==> src/rtl/multiword_adder_sequencer_if.sv <==
// rtl/multiword_adder_sequencer_if.sv - operand/result handshake bundle for the word-serial adder (option: MWADD_SUB_EN)
interface multiword_adder_sequencer_if #(
  parameter int N     = 4,
  parameter int WORDS = 4
);
  localparam int W = N * WORDS;

  logic         in_valid;
  logic         in_ready;
  logic [W-1:0] a_in;
  logic [W-1:0] b_in;
`ifdef MWADD_SUB_EN
  logic         sub;
`endif
  logic         out_valid;
  logic         out_ready;
  logic [W-1:0] sum_out;
  logic         carry_out;
  logic         busy;

`ifdef MWADD_SUB_EN
  modport master (
    output in_valid, a_in, b_in, sub, out_ready,
    input  in_ready, out_valid, sum_out, carry_out, busy
  );
  modport slave (
    input  in_valid, a_in, b_in, sub, out_ready,
    output in_ready, out_valid, sum_out, carry_out, busy
  );
`else
  modport master (
    output in_valid, a_in, b_in, out_ready,
    input  in_ready, out_valid, sum_out, carry_out, busy
  );
  modport slave (
    input  in_valid, a_in, b_in, out_ready,
    output in_ready, out_valid, sum_out, carry_out, busy
  );
`endif

endinterface

==> src/rtl/multiword_adder_sequencer.sv <==
// rtl/multiword_adder_sequencer.sv - wide add sequenced one word per cycle over a shared CLA slice (option: MWADD_SUB_EN)

// Carry-lookahead adder, carry-in is supplied by the caller through bit 0 of both operands
module mwadd_cla #(
  parameter int M = 5
) (
  input  logic [M-1:0] a,
  input  logic [M-1:0] b,
  output logic [M-1:0] s,
  output logic         co
);
  logic [M-1:0] g;
  logic [M-1:0] p;
  logic [M:0]   c;
  logic         term;

  // Each carry is a flat OR of generate terms gated by the propagates above them
  always_comb begin
    g    = a & b;
    p    = a ^ b;
    c    = '0;
    term = 1'b0;
    for (int i = 0; i < M; i++) begin
      for (int j = 0; j <= i; j++) begin
        term = g[j];
        for (int k = j + 1; k <= i; k++) begin
          term = term & p[k];
        end
        c[i+1] = c[i+1] | term;
      end
    end
    s  = p ^ c[M-1:0];
    co = c[M];
  end
endmodule

module multiword_adder_sequencer #(
  parameter int N     = 4,
  parameter int WORDS = 4
) (
  input  logic                        clk,
  input  logic                        reset,
  multiword_adder_sequencer_if.slave  bus
);
  localparam int W  = N * WORDS;
  localparam int IW = (WORDS > 1) ? $clog2(WORDS) : 1;
  localparam logic [IW-1:0] LAST_IDX = IW'(WORDS - 1);

  typedef enum logic [1:0] {IDLE, RUN, DONE} state_t;

  state_t        state_q, state_d;
  logic [IW-1:0] idx_q, idx_d;
  logic          carry_q, carry_d;
  logic [W-1:0]  a_sh_q, a_sh_d;
  logic [W-1:0]  b_sh_q, b_sh_d;
  logic [W-1:0]  sum_q, sum_d;
  logic          carry_out_q, carry_out_d;
`ifdef MWADD_SUB_EN
  logic          sub_q, sub_d;
`endif

  logic [N-1:0]  b_w;
  logic [N-1:0]  slice_sum;
  logic          slice_co;
  logic          unused_lsb;

  // Current word of B, inverted for subtraction
  always_comb begin
`ifdef MWADD_SUB_EN
    b_w = sub_q ? ~b_sh_q[N-1:0] : b_sh_q[N-1:0];
`else
    b_w = b_sh_q[N-1:0];
`endif
  end

  // Carry enters as bit 0 of both operands so the N+1 bit slice adds it in; bit 0 of the result is dropped
  mwadd_cla #(.M(N + 1)) u_cla (
    .a  ({a_sh_q[N-1:0], carry_q}),
    .b  ({b_w, carry_q}),
    .s  ({slice_sum, unused_lsb}),
    .co (slice_co)
  );

  // Next-state and datapath control for the IDLE -> RUN -> DONE sequence
  always_comb begin
    state_d     = state_q;
    idx_d       = idx_q;
    carry_d     = carry_q;
    a_sh_d      = a_sh_q;
    b_sh_d      = b_sh_q;
    sum_d       = sum_q;
    carry_out_d = carry_out_q;
`ifdef MWADD_SUB_EN
    sub_d       = sub_q;
`endif
    unique case (state_q)
      IDLE: begin
        if (bus.in_valid) begin
          a_sh_d  = bus.a_in;
          b_sh_d  = bus.b_in;
          idx_d   = '0;
`ifdef MWADD_SUB_EN
          sub_d   = bus.sub;
          carry_d = bus.sub;
`else
          carry_d = 1'b0;
`endif
          state_d = RUN;
        end
      end
      RUN: begin
        sum_d[idx_q*N +: N] = slice_sum;
        carry_d             = slice_co;
        a_sh_d              = a_sh_q >> N;
        b_sh_d              = b_sh_q >> N;
        if (idx_q == LAST_IDX) begin
          carry_out_d = slice_co;
          idx_d       = '0;
          state_d     = DONE;
        end else begin
          idx_d = idx_q + 1'b1;
        end
      end
      DONE: begin
        if (bus.out_ready) begin
          state_d = IDLE;
        end
      end
      default: state_d = IDLE;
    endcase
  end

  // State and datapath registers; reset abandons any operation in flight
  always_ff @(posedge clk or posedge reset) begin
    if (reset) begin
      state_q     <= IDLE;
      idx_q       <= '0;
      carry_q     <= 1'b0;
      a_sh_q      <= '0;
      b_sh_q      <= '0;
      sum_q       <= '0;
      carry_out_q <= 1'b0;
`ifdef MWADD_SUB_EN
      sub_q       <= 1'b0;
`endif
    end else begin
      state_q     <= state_d;
      idx_q       <= idx_d;
      carry_q     <= carry_d;
      a_sh_q      <= a_sh_d;
      b_sh_q      <= b_sh_d;
      sum_q       <= sum_d;
      carry_out_q <= carry_out_d;
`ifdef MWADD_SUB_EN
      sub_q       <= sub_d;
`endif
    end
  end

  assign bus.in_ready  = (state_q == IDLE);
  assign bus.out_valid = (state_q == DONE);
  assign bus.busy      = (state_q != IDLE);
  assign bus.sum_out   = sum_q;
  assign bus.carry_out = carry_out_q;

endmodule

==> src/flat_wrapper.sv <==
// flat-port wrapper written by rule: the top's interface ports become plain ports
module multiword_adder_sequencer_flat 
#(
  parameter int N     = 4,
  parameter int WORDS = 4
)
  (clk, reset, bus_in_valid, bus_a_in, bus_b_in, bus_out_ready, bus_in_ready, bus_out_valid, bus_sum_out, bus_carry_out, bus_busy);
  multiword_adder_sequencer_if #(.N(N), .WORDS(WORDS)) bus_i ();
  input  logic clk;
  input  logic reset;
  input wire logic [$bits(bus_i.in_valid)-1:0] bus_in_valid;
  input wire logic [$bits(bus_i.a_in)-1:0] bus_a_in;
  input wire logic [$bits(bus_i.b_in)-1:0] bus_b_in;
  input wire logic [$bits(bus_i.out_ready)-1:0] bus_out_ready;
  output wire logic [$bits(bus_i.in_ready)-1:0] bus_in_ready;
  output wire logic [$bits(bus_i.out_valid)-1:0] bus_out_valid;
  output wire logic [$bits(bus_i.sum_out)-1:0] bus_sum_out;
  output wire logic [$bits(bus_i.carry_out)-1:0] bus_carry_out;
  output wire logic [$bits(bus_i.busy)-1:0] bus_busy;
  assign bus_i.in_valid = bus_in_valid;
  assign bus_i.a_in = bus_a_in;
  assign bus_i.b_in = bus_b_in;
  assign bus_i.out_ready = bus_out_ready;
  assign bus_in_ready = bus_i.in_ready;
  assign bus_out_valid = bus_i.out_valid;
  assign bus_sum_out = bus_i.sum_out;
  assign bus_carry_out = bus_i.carry_out;
  assign bus_busy = bus_i.busy;
  multiword_adder_sequencer #(.N(N), .WORDS(WORDS)) u_core (.clk(clk), .reset(reset), .bus(bus_i));
endmodule
==> config.mk <==
export PLATFORM = ihp-sg13g2
export DESIGN_NAME = multiword_adder_sequencer_flat
export DESIGN_NICKNAME = d
export VERILOG_FILES = /design/src/rtl/multiword_adder_sequencer_if.sv /design/src/rtl/multiword_adder_sequencer.sv /design/src/flat_wrapper.sv
export SDC_FILE = /design/constraint.sdc
export NUM_CORES = 1
export LEC_CHECK = 0
export BUFFER_PORTS_ARGS = -buffer_cell sg13g2_buf_2
export CORE_UTILIZATION = 52
export CTS_BUF_LIST = sg13g2_buf_4
export DETAILED_ROUTE_END_ITERATION = 7
export MAX_ROUTING_LAYER = Metal4
export PLACE_DENSITY = 0.78
export SYNTH_ARGS = -nofsm -noshare
export SYNTH_HDL_FRONTEND = slang
export SYNTH_HIERARCHICAL = 1
export SYNTH_SLANG_ARGS = --single-unit
==> constraint.sdc <==
create_clock -name clk -period 1.5 [get_ports clk]
set_input_delay 0.225 -clock clk [delete_from_list [all_inputs] [get_ports clk]]
set_output_delay 0.225 -clock clk [all_outputs]
set_load 0.1 [all_outputs]
==> results.tsv, run 1 <==
stage	metric	value	unit
drt	drc_errors	0	
floorplan	tapCellCount	0	
clock_network	cts_buffers	9	
drt	route.metal3.wl	3.625	mm
drt	dr.pass1.iters	4	
power_and_ir_drop	p_comb_share	43.0	%
grt	grt_pass1_vias	2134	
power_and_ir_drop	p_total	0.006431	W
placement	globalplace.congestion	0.6531	
drt	drt-wirelength-per-cell	23.78	um
drt	dr_total_vias	1997	
floorplan	ios	56	
grt	track_usage	9.278	%
critical_path	reg2regPathDepth	6	
timing	maxSlewViolCount	0	
critical_path	endpoint_kind	flip-flop	
power_and_ir_drop	sw_frac_of_total	36.70	%
critical_path	critical_path_class	reg2reg	
clock_network	cts_buffer_depth	2	
run_status	status	finished, final reports clean	
timing	finalHoldViolations	0	
yosys	netlist_area	4714	um^2
drt	routed_via_density	5.874	
power_and_ir_drop	leakagePower	228.1	nW
clock_network	cts.sinks	54	
timing	layout_setup_ws	272.1	ps
finish	nNetsFinal	376	
timing	clock-skew-final	4.789	ps
clock_network	insertion_delay	230	ps
timing	finalSetupTns	0	ps
placement	dpl-instance-area	5325	um^2
floorplan	die-area	16950	um^2
critical_path	cp_max_fo	5	
floorplan	rows	24	
grt	grt_max_degree	9	
clock_network	clk_pin_slew_worst_paths	50	ps
drt	highest_layer	Metal4	
floorplan	core-area	8578	um^2
critical_path	crit_start	u_core/a_sh_q[0]	
timing	fin_crit_sh	81.86	%
critical_path	endpoint	u_core/bus.sum_out[7]	
critical_path	reg2reg_from	u_core/a_sh_q[0]	
timing	finalSetupViolations	0	
power_and_ir_drop	powerDensity	1176	nW/um^2
yosys	yosys_warnings	5	
critical_path	critPathLaunchType	flip-flop	
drt	wl_metal2	4.299	mm
drt	wl_metal4	159	um
timing	drv_fanout	0	
clock_network	cts-htree-levels	3	
timing	period_minus_slack	1228	ps
critical_path	crit_arrival	1340	ps
timing	rsz0062_at_grt	no	
power_and_ir_drop	clock_power_share	8.1	%
clock_network	cts_setup_buffers	0	
run	drv_cap	0	
finish	area_growth	15.97	%
placement	place_ws	297.2	ps
floorplan	start_util	54.95	%
critical_path	rrSetupSlack	270	ps
finish	n_antenna_cell	0	
critical_path	required	1610	ps
clock_network	clock-root-buffer	buf_4	
drt	wl	8.085	mm
clock_network	postCtsHoldBufs	0	
min_path	hp-class	in2reg	
grt	overflow	0	
yosys	syn-mean-instance-area	18.06	um^2
yosys	syn_inst	261	
floorplan	die_w	130.2	um
clock_network	cts_tree	done	
timing	tightest_slew	317.7	ps
placement	dp_hpwl	6.243	mm
floorplan	die_h	130.2	um
finish	drive_gt1_share	22.06	%
grt	antenna_found_initial	0	
yosys	synth_fp_nets	297	
timing	slew_headroom	87.33	%
finish	fin_area	5467	um^2
power_and_ir_drop	p_int	0.004071	W
timing	max_freq	0.8144	GHz
grt	grt_pass1_wl	12.84	mm
power_and_ir_drop	max-vdd-ir-drop	0.02159	V
power_and_ir_drop	pwr-share-seq	48.9	%
drt	detail-route-antenna-nets	0	
placement	port_buffers	55	
drt	drtIter0Drc	100	
clock_network	cts_resized	0	
critical_path	r2r-end	u_core/bus.sum_out[7]	
power_and_ir_drop	switchingPower	0.002360	W
==> power groups by stage <==
stage	clock, W	combinational [W]	sequential [W]
3_5_place_dp	0	0.00276	0.00318
4_1_cts	0.000536	0.00277	0.00316
6_report	0.000521	0.00276	0.00315
3_3_place_gp	0	0.00271	0.00316
5_1_grt	0.000583	0.00297	0.00321
2_1_floorplan	0	0.00147	0.00387
==> worst min path at each step <==
stage,start,end,slack (ps),cells after the start
2_1_floorplan,u_core/b_sh_q[12],u_core/b_sh_q[12],270,2
3_3_place_gp,u_core/b_sh_q[12],u_core/b_sh_q[12],280,2
6_report,bus_a_in[15],u_core/a_sh_q[15],160,3
5_1_grt,bus_a_in[13],u_core/a_sh_q[13],140,3
4_1_cts,bus_a_in[15],u_core/a_sh_q[15],160,3
3_5_place_dp,u_core/b_sh_q[15],u_core/b_sh_q[15],280,2
==> cells in the final DEF (no fill, tap or decap) <==
master,count
a21o_1,1
a21oi_1,1
a221oi_1,1
a22oi_1,34
and2_1,2
and2_2,1
buf_1,26
buf_16,2
buf_2,55
buf_4,9
dfrbpq_1,54
inv_1,27
inv_2,1
mux2_1,17
nand2_1,13
nand2_2,2
nand2b_1,18
nand2b_2,1
nand3_1,3
nor2_1,6
nor2_2,4
nor2b_1,15
nor3_1,1
o21ai_1,35
or2_1,3
xnor2_1,7
xor2_1,1
==> through the flow <==
step / util [%] / hold WS, ps / instances
floorplan: - / 267.8 / 261
global placement: 62.08 / 278.0 / 329
detailed placement: 62.08 / 283.4 / 329
CTS: 63.73 / 155.1 / 340
global route: 63.73 / 143.5 / 340
finish: 63.73 / 162.1 / 340
==> layout make-up <==
cell class	count	area, um^2
clock buffer	9	130.6
sequential	54	2645
multi-input combinational	166	1758
fill	438	3112
timing repair buffer	83	778.4
clock inverter	2	10.89
inverter	26	143.3
==> metal layers <==
layer,track usage [%],up-vias
Metal5,-,-
Metal4,0,0
Metal3,10.68,25
Metal2,16.69,885
Metal1,-,1087
==> worst max-delay path, stage by stage, from the launching register on <==
cell	delay, ps
dfrbpq_1	220
or2_1	120
a221oi_1	210
nor3_1	90
o21ai_1	150
xnor2_1	180
mux2_1	140
==> registers in the layout, indices dropped and copies added (netlist names) <==
| register | count |
|---|---|
| u_core/a_sh_q | 16 |
| u_core/b_sh_q | 16 |
| u_core/bus.sum_out | 16 |
| u_core/idx_q | 2 |
| u_core/state_q | 2 |
| u_core/bus.carry_out | 1 |
| u_core/carry_q | 1 |
Note: power is estimated with default switching activity, not from simulation.
==> inputs of run 2 (changes only) <==
==> constraint.sdc (replaced) <==
create_clock -name clk -period 1.2 [get_ports clk]
set_input_delay 0.18 -clock clk [delete_from_list [all_inputs] [get_ports clk]]
set_output_delay 0.18 -clock clk [all_outputs]
set_load 0.1 [all_outputs]
==> run 2 against run 1 <==
  * The run now ends with setup timing unresolved
  * Routed wire length is 4.7% higher
  * Core utilization is 1.3 points higher
  * Worst hold slack worse by 46 ps
  * Clock power is 24% higher
  * Global-route usage is 0.30 points higher
  * Cell count is 3.5% higher
  * First-iteration DRC count is 37% higher
  * Critical endpoint is now u_core/carry_q
  * Largest power group unchanged
==> results.tsv, run 2 (same netlist as run 1, synthesis figures left out) <==
stage	metric	value	unit
run_status	status	complete, but fails checks	
run_status	violations	setup timing	
grt	grt_pass1_vias	2155	
drt	route.metal3.wl	3.618	mm
power_and_ir_drop	switchingPower	0.003025	W
timing	fin_crit_sh	102.3	%
grt	grt-busiest-layer	Metal2	
critical_path	slowest_delay	190	ps
power_and_ir_drop	powerDensity	1472	nW/um^2
timing	drv_fanout	0	
finish	fillCellCount	433	
drt	drtIter0Drc	137	
drt	dr_total_vias	2048	
finish	multi_input_area	1769	um^2
floorplan	die_w	130.2	um
critical_path	endpoint_kind	flip-flop	
critical_path	critical_path_class	reg2reg	
power_and_ir_drop	sw_frac_of_total	36.84	%
timing	layout_setup_ws	-27.09	ps
critical_path	rrSetupSlack	-30	ps
clock_network	clock-root-buffer	buf_4	
finish	drive_gt1_share	23.58	%
placement	port_buffers	55	
timing	clock-skew-final	6.278	ps
placement	globalplace.congestion	0.6128	
clock_network	cts-htree-levels	3	
clock_network	clk_pin_slew_worst_paths	50	ps
floorplan	ios	56	
power_and_ir_drop	p_total	0.008212	W
timing	finalSetupViolations	7	
grt	overflow	0	
timing	rsz0062_at_grt	yes	
timing	tightest_slew	222.5	ps
power_and_ir_drop	max-vdd-ir-drop	0.01354	V
critical_path	critPathMostFrequentCell	buf_1	
finish	n_antenna_cell	0	
floorplan	start_util	54.95	%
timing	slew_headroom	91.13	%
floorplan	die-area	16950	um^2
clock_network	cts_buffer_depth	2	
grt	grtUsagemetal2	17.95	%
power_and_ir_drop	p_comb_share	44.2	%
power_and_ir_drop	pwr-share-seq	48.0	%
floorplan	die_h	130.2	um
finish	nNetsFinal	388	
clock_network	cts_buffers	9	
drt	drt-wirelength-per-cell	24.04	um
critical_path	endpoint	u_core/carry_q	
drt	detail-route-antenna-nets	0	
critical_path	r2r-end	u_core/carry_q	
critical_path	cp_max_fo	2	
finish	most-common-layout-cells	buf_2, dfrbpq_1, buf_1, o21ai_1, a22oi_1	
timing	period_minus_slack	1227	ps
timing	finalHoldViolations	0	
power_and_ir_drop	p_int	0.005187	W
power_and_ir_drop	leakagePower	222.2	nW
clock_network	cts_tree	done	
drt	wl_metal4	100	um
finish	area_growth	18.36	%
finish	final_common_cell	buf_2	
clock_network	cts.sinks	54	
timing	maxSlewViolCount	0	
floorplan	core-area	8578	um^2
critical_path	cpMaxStageDelayCell	dfrbpq_2	
timing	finalSetupTns	-60.02	ps
placement	dp_hpwl	6.528	mm
drt	drc_errors	0	
critical_path	required	1320	ps
critical_path	crit_arrival	1350	ps
grt	track_usage	9.582	%
min_path	holdPathStages	3	
run	drv_cap	0	
critical_path	cp_cell_sequence	buf_1, and2_1, a221oi_1, buf_1, o21ai_1, o21ai_1, buf_1, a21oi_2, and2_1, a21o_1	
floorplan	rows	24	
grt	grt_util_metal3	10.43	%
drt	wl	8.461	mm
grt	grt_max_degree	9	
timing	max_freq	0.8149	GHz
power_and_ir_drop	clock_power_share	7.9	%
drt	routed_via_density	5.818	
grt	antenna_found_initial	0	
drt	dr.pass1.iters	4	
floorplan	tapCellCount	0	
critical_path	critPathLaunchType	flip-flop	
critical_path	reg2regPathDepth	10	
drt	wl_metal2	4.742	mm
finish	seq_area	2651	um^2
clock_network	insertion_delay	230	ps
grt	grt_pass1_wl	13.18	mm
critical_path	crit_start	u_core/a_sh_q[0]	
min_path	hp-class	in2reg	
critical_path	reg2reg_from	u_core/a_sh_q[0]	
grt	use_metal4	0.08221	%
run 2: changes by cell type in the layout (fill, tap and decap cells not counted), sizes merged:
cell / delta
buf: +12
run 2: layout make-up:
cell class / count / share of cell area (%)
multi-input cells: 166 / 31.71
repair buffers: 95 / 15.64
flip-flops and latches: 54 / 47.51
clock buffers: 9 / 2.341
clock inverters: 2 / 0.1951
inverters: 26 / 2.602
run 2: critical path: cells and delay by family (launching register included):
kind | cells | cell delay [ps]
buffers and inverters | 3 | 320
DFF | 1 | 190
and+or+nand+nor | 2 | 160
AOI/OAI and AO/OA | 5 | 440
run 2: how the worst min path moves through the flow:
stage | startpoint | endpoint | slack (ps)
floorplan | u_core/b_sh_q[12] | u_core/b_sh_q[12] | 270
global placement | u_core/b_sh_q[15] | u_core/b_sh_q[15] | 280
detailed placement | u_core/b_sh_q[15] | u_core/b_sh_q[15] | 280
CTS | bus_a_in[14] | u_core/a_sh_q[14] | 110
global route | bus_a_in[14] | u_core/a_sh_q[14] | 90
finish | bus_a_in[14] | u_core/a_sh_q[14] | 120
run 2: repair_timing:
action	in CTS	in global routing
setup buffers	5	2
gates resized for setup	1	4
pin swaps	4	6
setup endpoints to repair	4	12
cloned	0	0
hold buffers	0	0
run 2: metrics by stage:
| step | setup slack [ps] | hold slack, ps | util (%) | area (um^2) | std cells |
|---|---|---|---|---|---|
| 2_1_floorplan | 25.85 | 267.8 | - | 4723 | 261 |
| 3_3_place_gp | 49.90 | 277.6 | 62.65 | 5374 | 334 |
| 3_5_place_dp | 2.746 | 283.4 | 62.65 | 5374 | 334 |
| 4_1_cts | 4.069 | 107.2 | 64.74 | 5554 | 350 |
| 5_1_grt | -107.8 | 94.08 | 65.04 | 5579 | 352 |
| 6_report | -27.09 | 115.9 | 65.04 | 5579 | 352 |
run 2: power by group through the flow:
stage               Clock, W  Combinational [W]  Sequential, W
floorplan                  0            0.00185        0.00483
global placement           0            0.00346        0.00395
detailed placement         0            0.00353        0.00398
CTS                 0.000661            0.00359        0.00394
global route        0.000726            0.00388        0.00402
finish              0.000647            0.00363        0.00394
run 2: per-layer routing:
metal / up-vias / part of all wire (%)
Metal2: 907 / 56
Metal1: 1114 / -
Metal4: 0 / 1.2
Metal5: - / 0
Metal3: 27 / 43
==> inputs of run 3 (changes only) <==
--- a/config.mk
+++ b/config.mk
@@ -6,6 +6,7 @@
 export NUM_CORES = 1
 export LEC_CHECK = 0
 export BUFFER_PORTS_ARGS = -buffer_cell sg13g2_buf_2
+export CORE_MARGIN = 35
 export CORE_UTILIZATION = 52
 export CTS_BUF_LIST = sg13g2_buf_4
 export DETAILED_ROUTE_END_ITERATION = 7
==> run 3 against run 2 <==
  * The run now ends clean
  * Die area increased by 61%
  * Core utilization decreased by 0.62 points
  * Critical path depth is 2 lower
  * Clock skew rose by 1.7 ps
  * Routed wire length rose by 11%
  * Register-to-register slack better by 30 ps
  * Worst hold slack got worse by 11 ps
  * Fmax up 2.5%
  * Global-route usage fell by 3.0 points
  * Clock power grew 2%
  * Total power is 0.51% lower
==> results.tsv, run 3 (same netlist as run 1, synthesis figures left out) <==
stage	metric	value	unit
run_status	status	finished, final reports clean	
timing	period_minus_slack	1197	ps
critical_path	cp_max_fo	3	
finish	fin_area	5554	um^2
timing	rsz0062_at_grt	yes	
min_path	hp-class	in2reg	
critical_path	cpMaxStageDelayCell	a221oi_1	
power_and_ir_drop	clock_power_share	8.1	%
power_and_ir_drop	powerDensity	1471	nW/um^2
drt	detail-route-antenna-nets	0	
critical_path	slowest_delay	220	ps
min_path	holdPathEnd	u_core/a_sh_q[15]	
timing	clock-skew-final	7.952	ps
grt	grt_pass1_wl	14.11	mm
grt	grt_pass1_vias	2127	
floorplan	die_h	165.2	um
run	drv_cap	0	
placement	placed_cells	339	
critical_path	required	1330	ps
timing	finalSetupViolations	0	
grt	overflow	0	
finish	most-common-layout-cells	buf_2, dfrbpq_1, o21ai_1, a22oi_1, buf_1	
finish	drive_gt1_share	23.86	%
critical_path	critical_path_class	reg2reg	
timing	tightest_slew	321.1	ps
drt	drtIter0Drc	140	
critical_path	critPathLaunchType	flip-flop	
placement	globalplace.congestion	0.6468	
floorplan	start_util	54.67	%
floorplan	ios	56	
finish	fillCellCount	444	
floorplan	die-area	27290	um^2
critical_path	reg2reg_from	u_core/a_sh_q[0]	
placement	port_buffers	55	
grt	grt_max_degree	9	
timing	fin_crit_sh	99.75	%
critical_path	crit_arrival	1330	ps
clock_network	cts-htree-levels	3	
power_and_ir_drop	switchingPower	0.003030	W
timing	finalHoldViolations	0	
floorplan	die_w	165.2	um
min_path	min_from	bus_a_in[15]	
drt	drc_errors	0	
finish	finalNonFillerCells	352	
drt	dr.pass1.iters	4	
clock_network	cts_buffer_depth	2	
drt	drt-wirelength-per-cell	26.66	um
clock_network	postCtsHoldBufs	0	
floorplan	rows	24	
grt	track_usage	6.583	%
drt	wl	9.385	mm
timing	slew_headroom	87.19	%
power_and_ir_drop	sw_frac_of_total	37.10	%
critical_path	rrSetupSlack	3	ps
timing	holdWs	104.5	ps
timing	max_freq	0.8354	GHz
finish	n_antenna_cell	0	
grt	antenna_found_initial	0	
finish	nNetsFinal	388	
critical_path	endpoint_kind	flip-flop	
power_and_ir_drop	p_comb_share	44.0	%
power_and_ir_drop	leakagePower	224.6	nW
finish	area_growth	17.82	%
timing	layout_setup_ws	2.994	ps
clock_network	clk_pin_slew_worst_paths	50	ps
power_and_ir_drop	pwr-share-seq	47.9	%
clock_network	insertion_delay	240	ps
critical_path	cp_cell_sequence	or2_1, a221oi_1, nor3_1, o21ai_1, buf_1, a21oi_2, and2_1, a21o_1	
floorplan	core-area	8622	um^2
critical_path	r2r-end	u_core/carry_q	
timing	drv_fanout	0	
drt	routed_via_density	5.824	
clock_network	clock-root-buffer	buf_4	
finish	final_common_cell	buf_2	
power_and_ir_drop	p_total	0.008169	W
clock_network	cts_tree	done	
drt	dr_total_vias	2050	
min_path	holdPathStages	3	
clock_network	cts_buffers	9	
placement	place_ws	31.11	ps
clock_network	cts.sinks	54	
placement	dpl-instance-area	5376	um^2
power_and_ir_drop	max-vdd-ir-drop	0.01469	V
placement	dp_hpwl	7.516	mm
timing	maxSlewViolCount	0	
critical_path	reg2regPathDepth	8	
power_and_ir_drop	p_int	0.005139	W
floorplan	tapCellCount	0	
[run 3: per-layer routing]
| metal | GRT usage (%) | vias to the layer above | routed length, um | share of wire (%) |
|---|---|---|---|---|
| Metal1 | - | 1116 | - | - |
| Metal2 | 11.78 | 898 | 5038 | 54 |
| Metal3 | 7.667 | 36 | 4246 | 45 |
| Metal4 | 0 | 0 | 100 | 1.1 |
| Metal5 | - | - | 0 | 0 |
[run 3: power groups by stage]
stage | Sequential, W | Clock, W | Combinational, W
2_1_floorplan | 0.00483 | 0 | 0.00185
3_3_place_gp | 0.00393 | 0 | 0.00348
3_5_place_dp | 0.00396 | 0 | 0.00353
4_1_cts | 0.00392 | 0.000680 | 0.00356
5_1_grt | 0.00398 | 0.000743 | 0.00386
6_report | 0.00391 | 0.000660 | 0.00360
[run 3: through the flow]
stage          util [%]  setup TNS [ps]
2_1_floorplan         -               0
3_3_place_gp      62.35               0
3_5_place_dp      62.35               0
4_1_cts           64.06               0
5_1_grt           64.42          -327.2
6_report          64.42               0
[run 3: worst max path at each step]
stage | cells after the start | end | startpoint | slack (ps)
after global placement | 6 | u_core/bus.sum_out[7] | u_core/carry_q | 60
after CTS | 6 | u_core/bus.sum_out[3] | u_core/carry_q | 1
after global routing | 6 | u_core/bus.sum_out[7] | u_core/a_sh_q[0] | -70
final | 8 | u_core/carry_q | u_core/a_sh_q[0] | 3
after detailed placement | 6 | u_core/bus.sum_out[3] | u_core/carry_q | 30
after floorplan | 4 | bus_in_ready | u_core/state_q[0] | 30
[run 3: worst max-delay path, delay by kind of cell, from the launching register on]
kind	cells	cell delay, ps
simple gates	3	270
buf+inv	1	110
flops	1	190
compound gates	4	520
[run 3: final cells by class]
type                            count  area, um^2  area share, %
Clock buffer                        9       130.6          2.352
Clock inverter                      2       10.89         0.1960
Inverter                           26       145.2          2.614
Multi-Input combinational cell    166        1769          31.85
Sequential cell                    54        2645          47.63
Timing Repair Buffer               95       852.8          15.35
[run 3: repair_timing]
item	CTS	global route
endpoints found under the setup margin	1	6
cloned	0	0
resized for setup	1	3
pin swaps	0	3
setup buffers	0	2
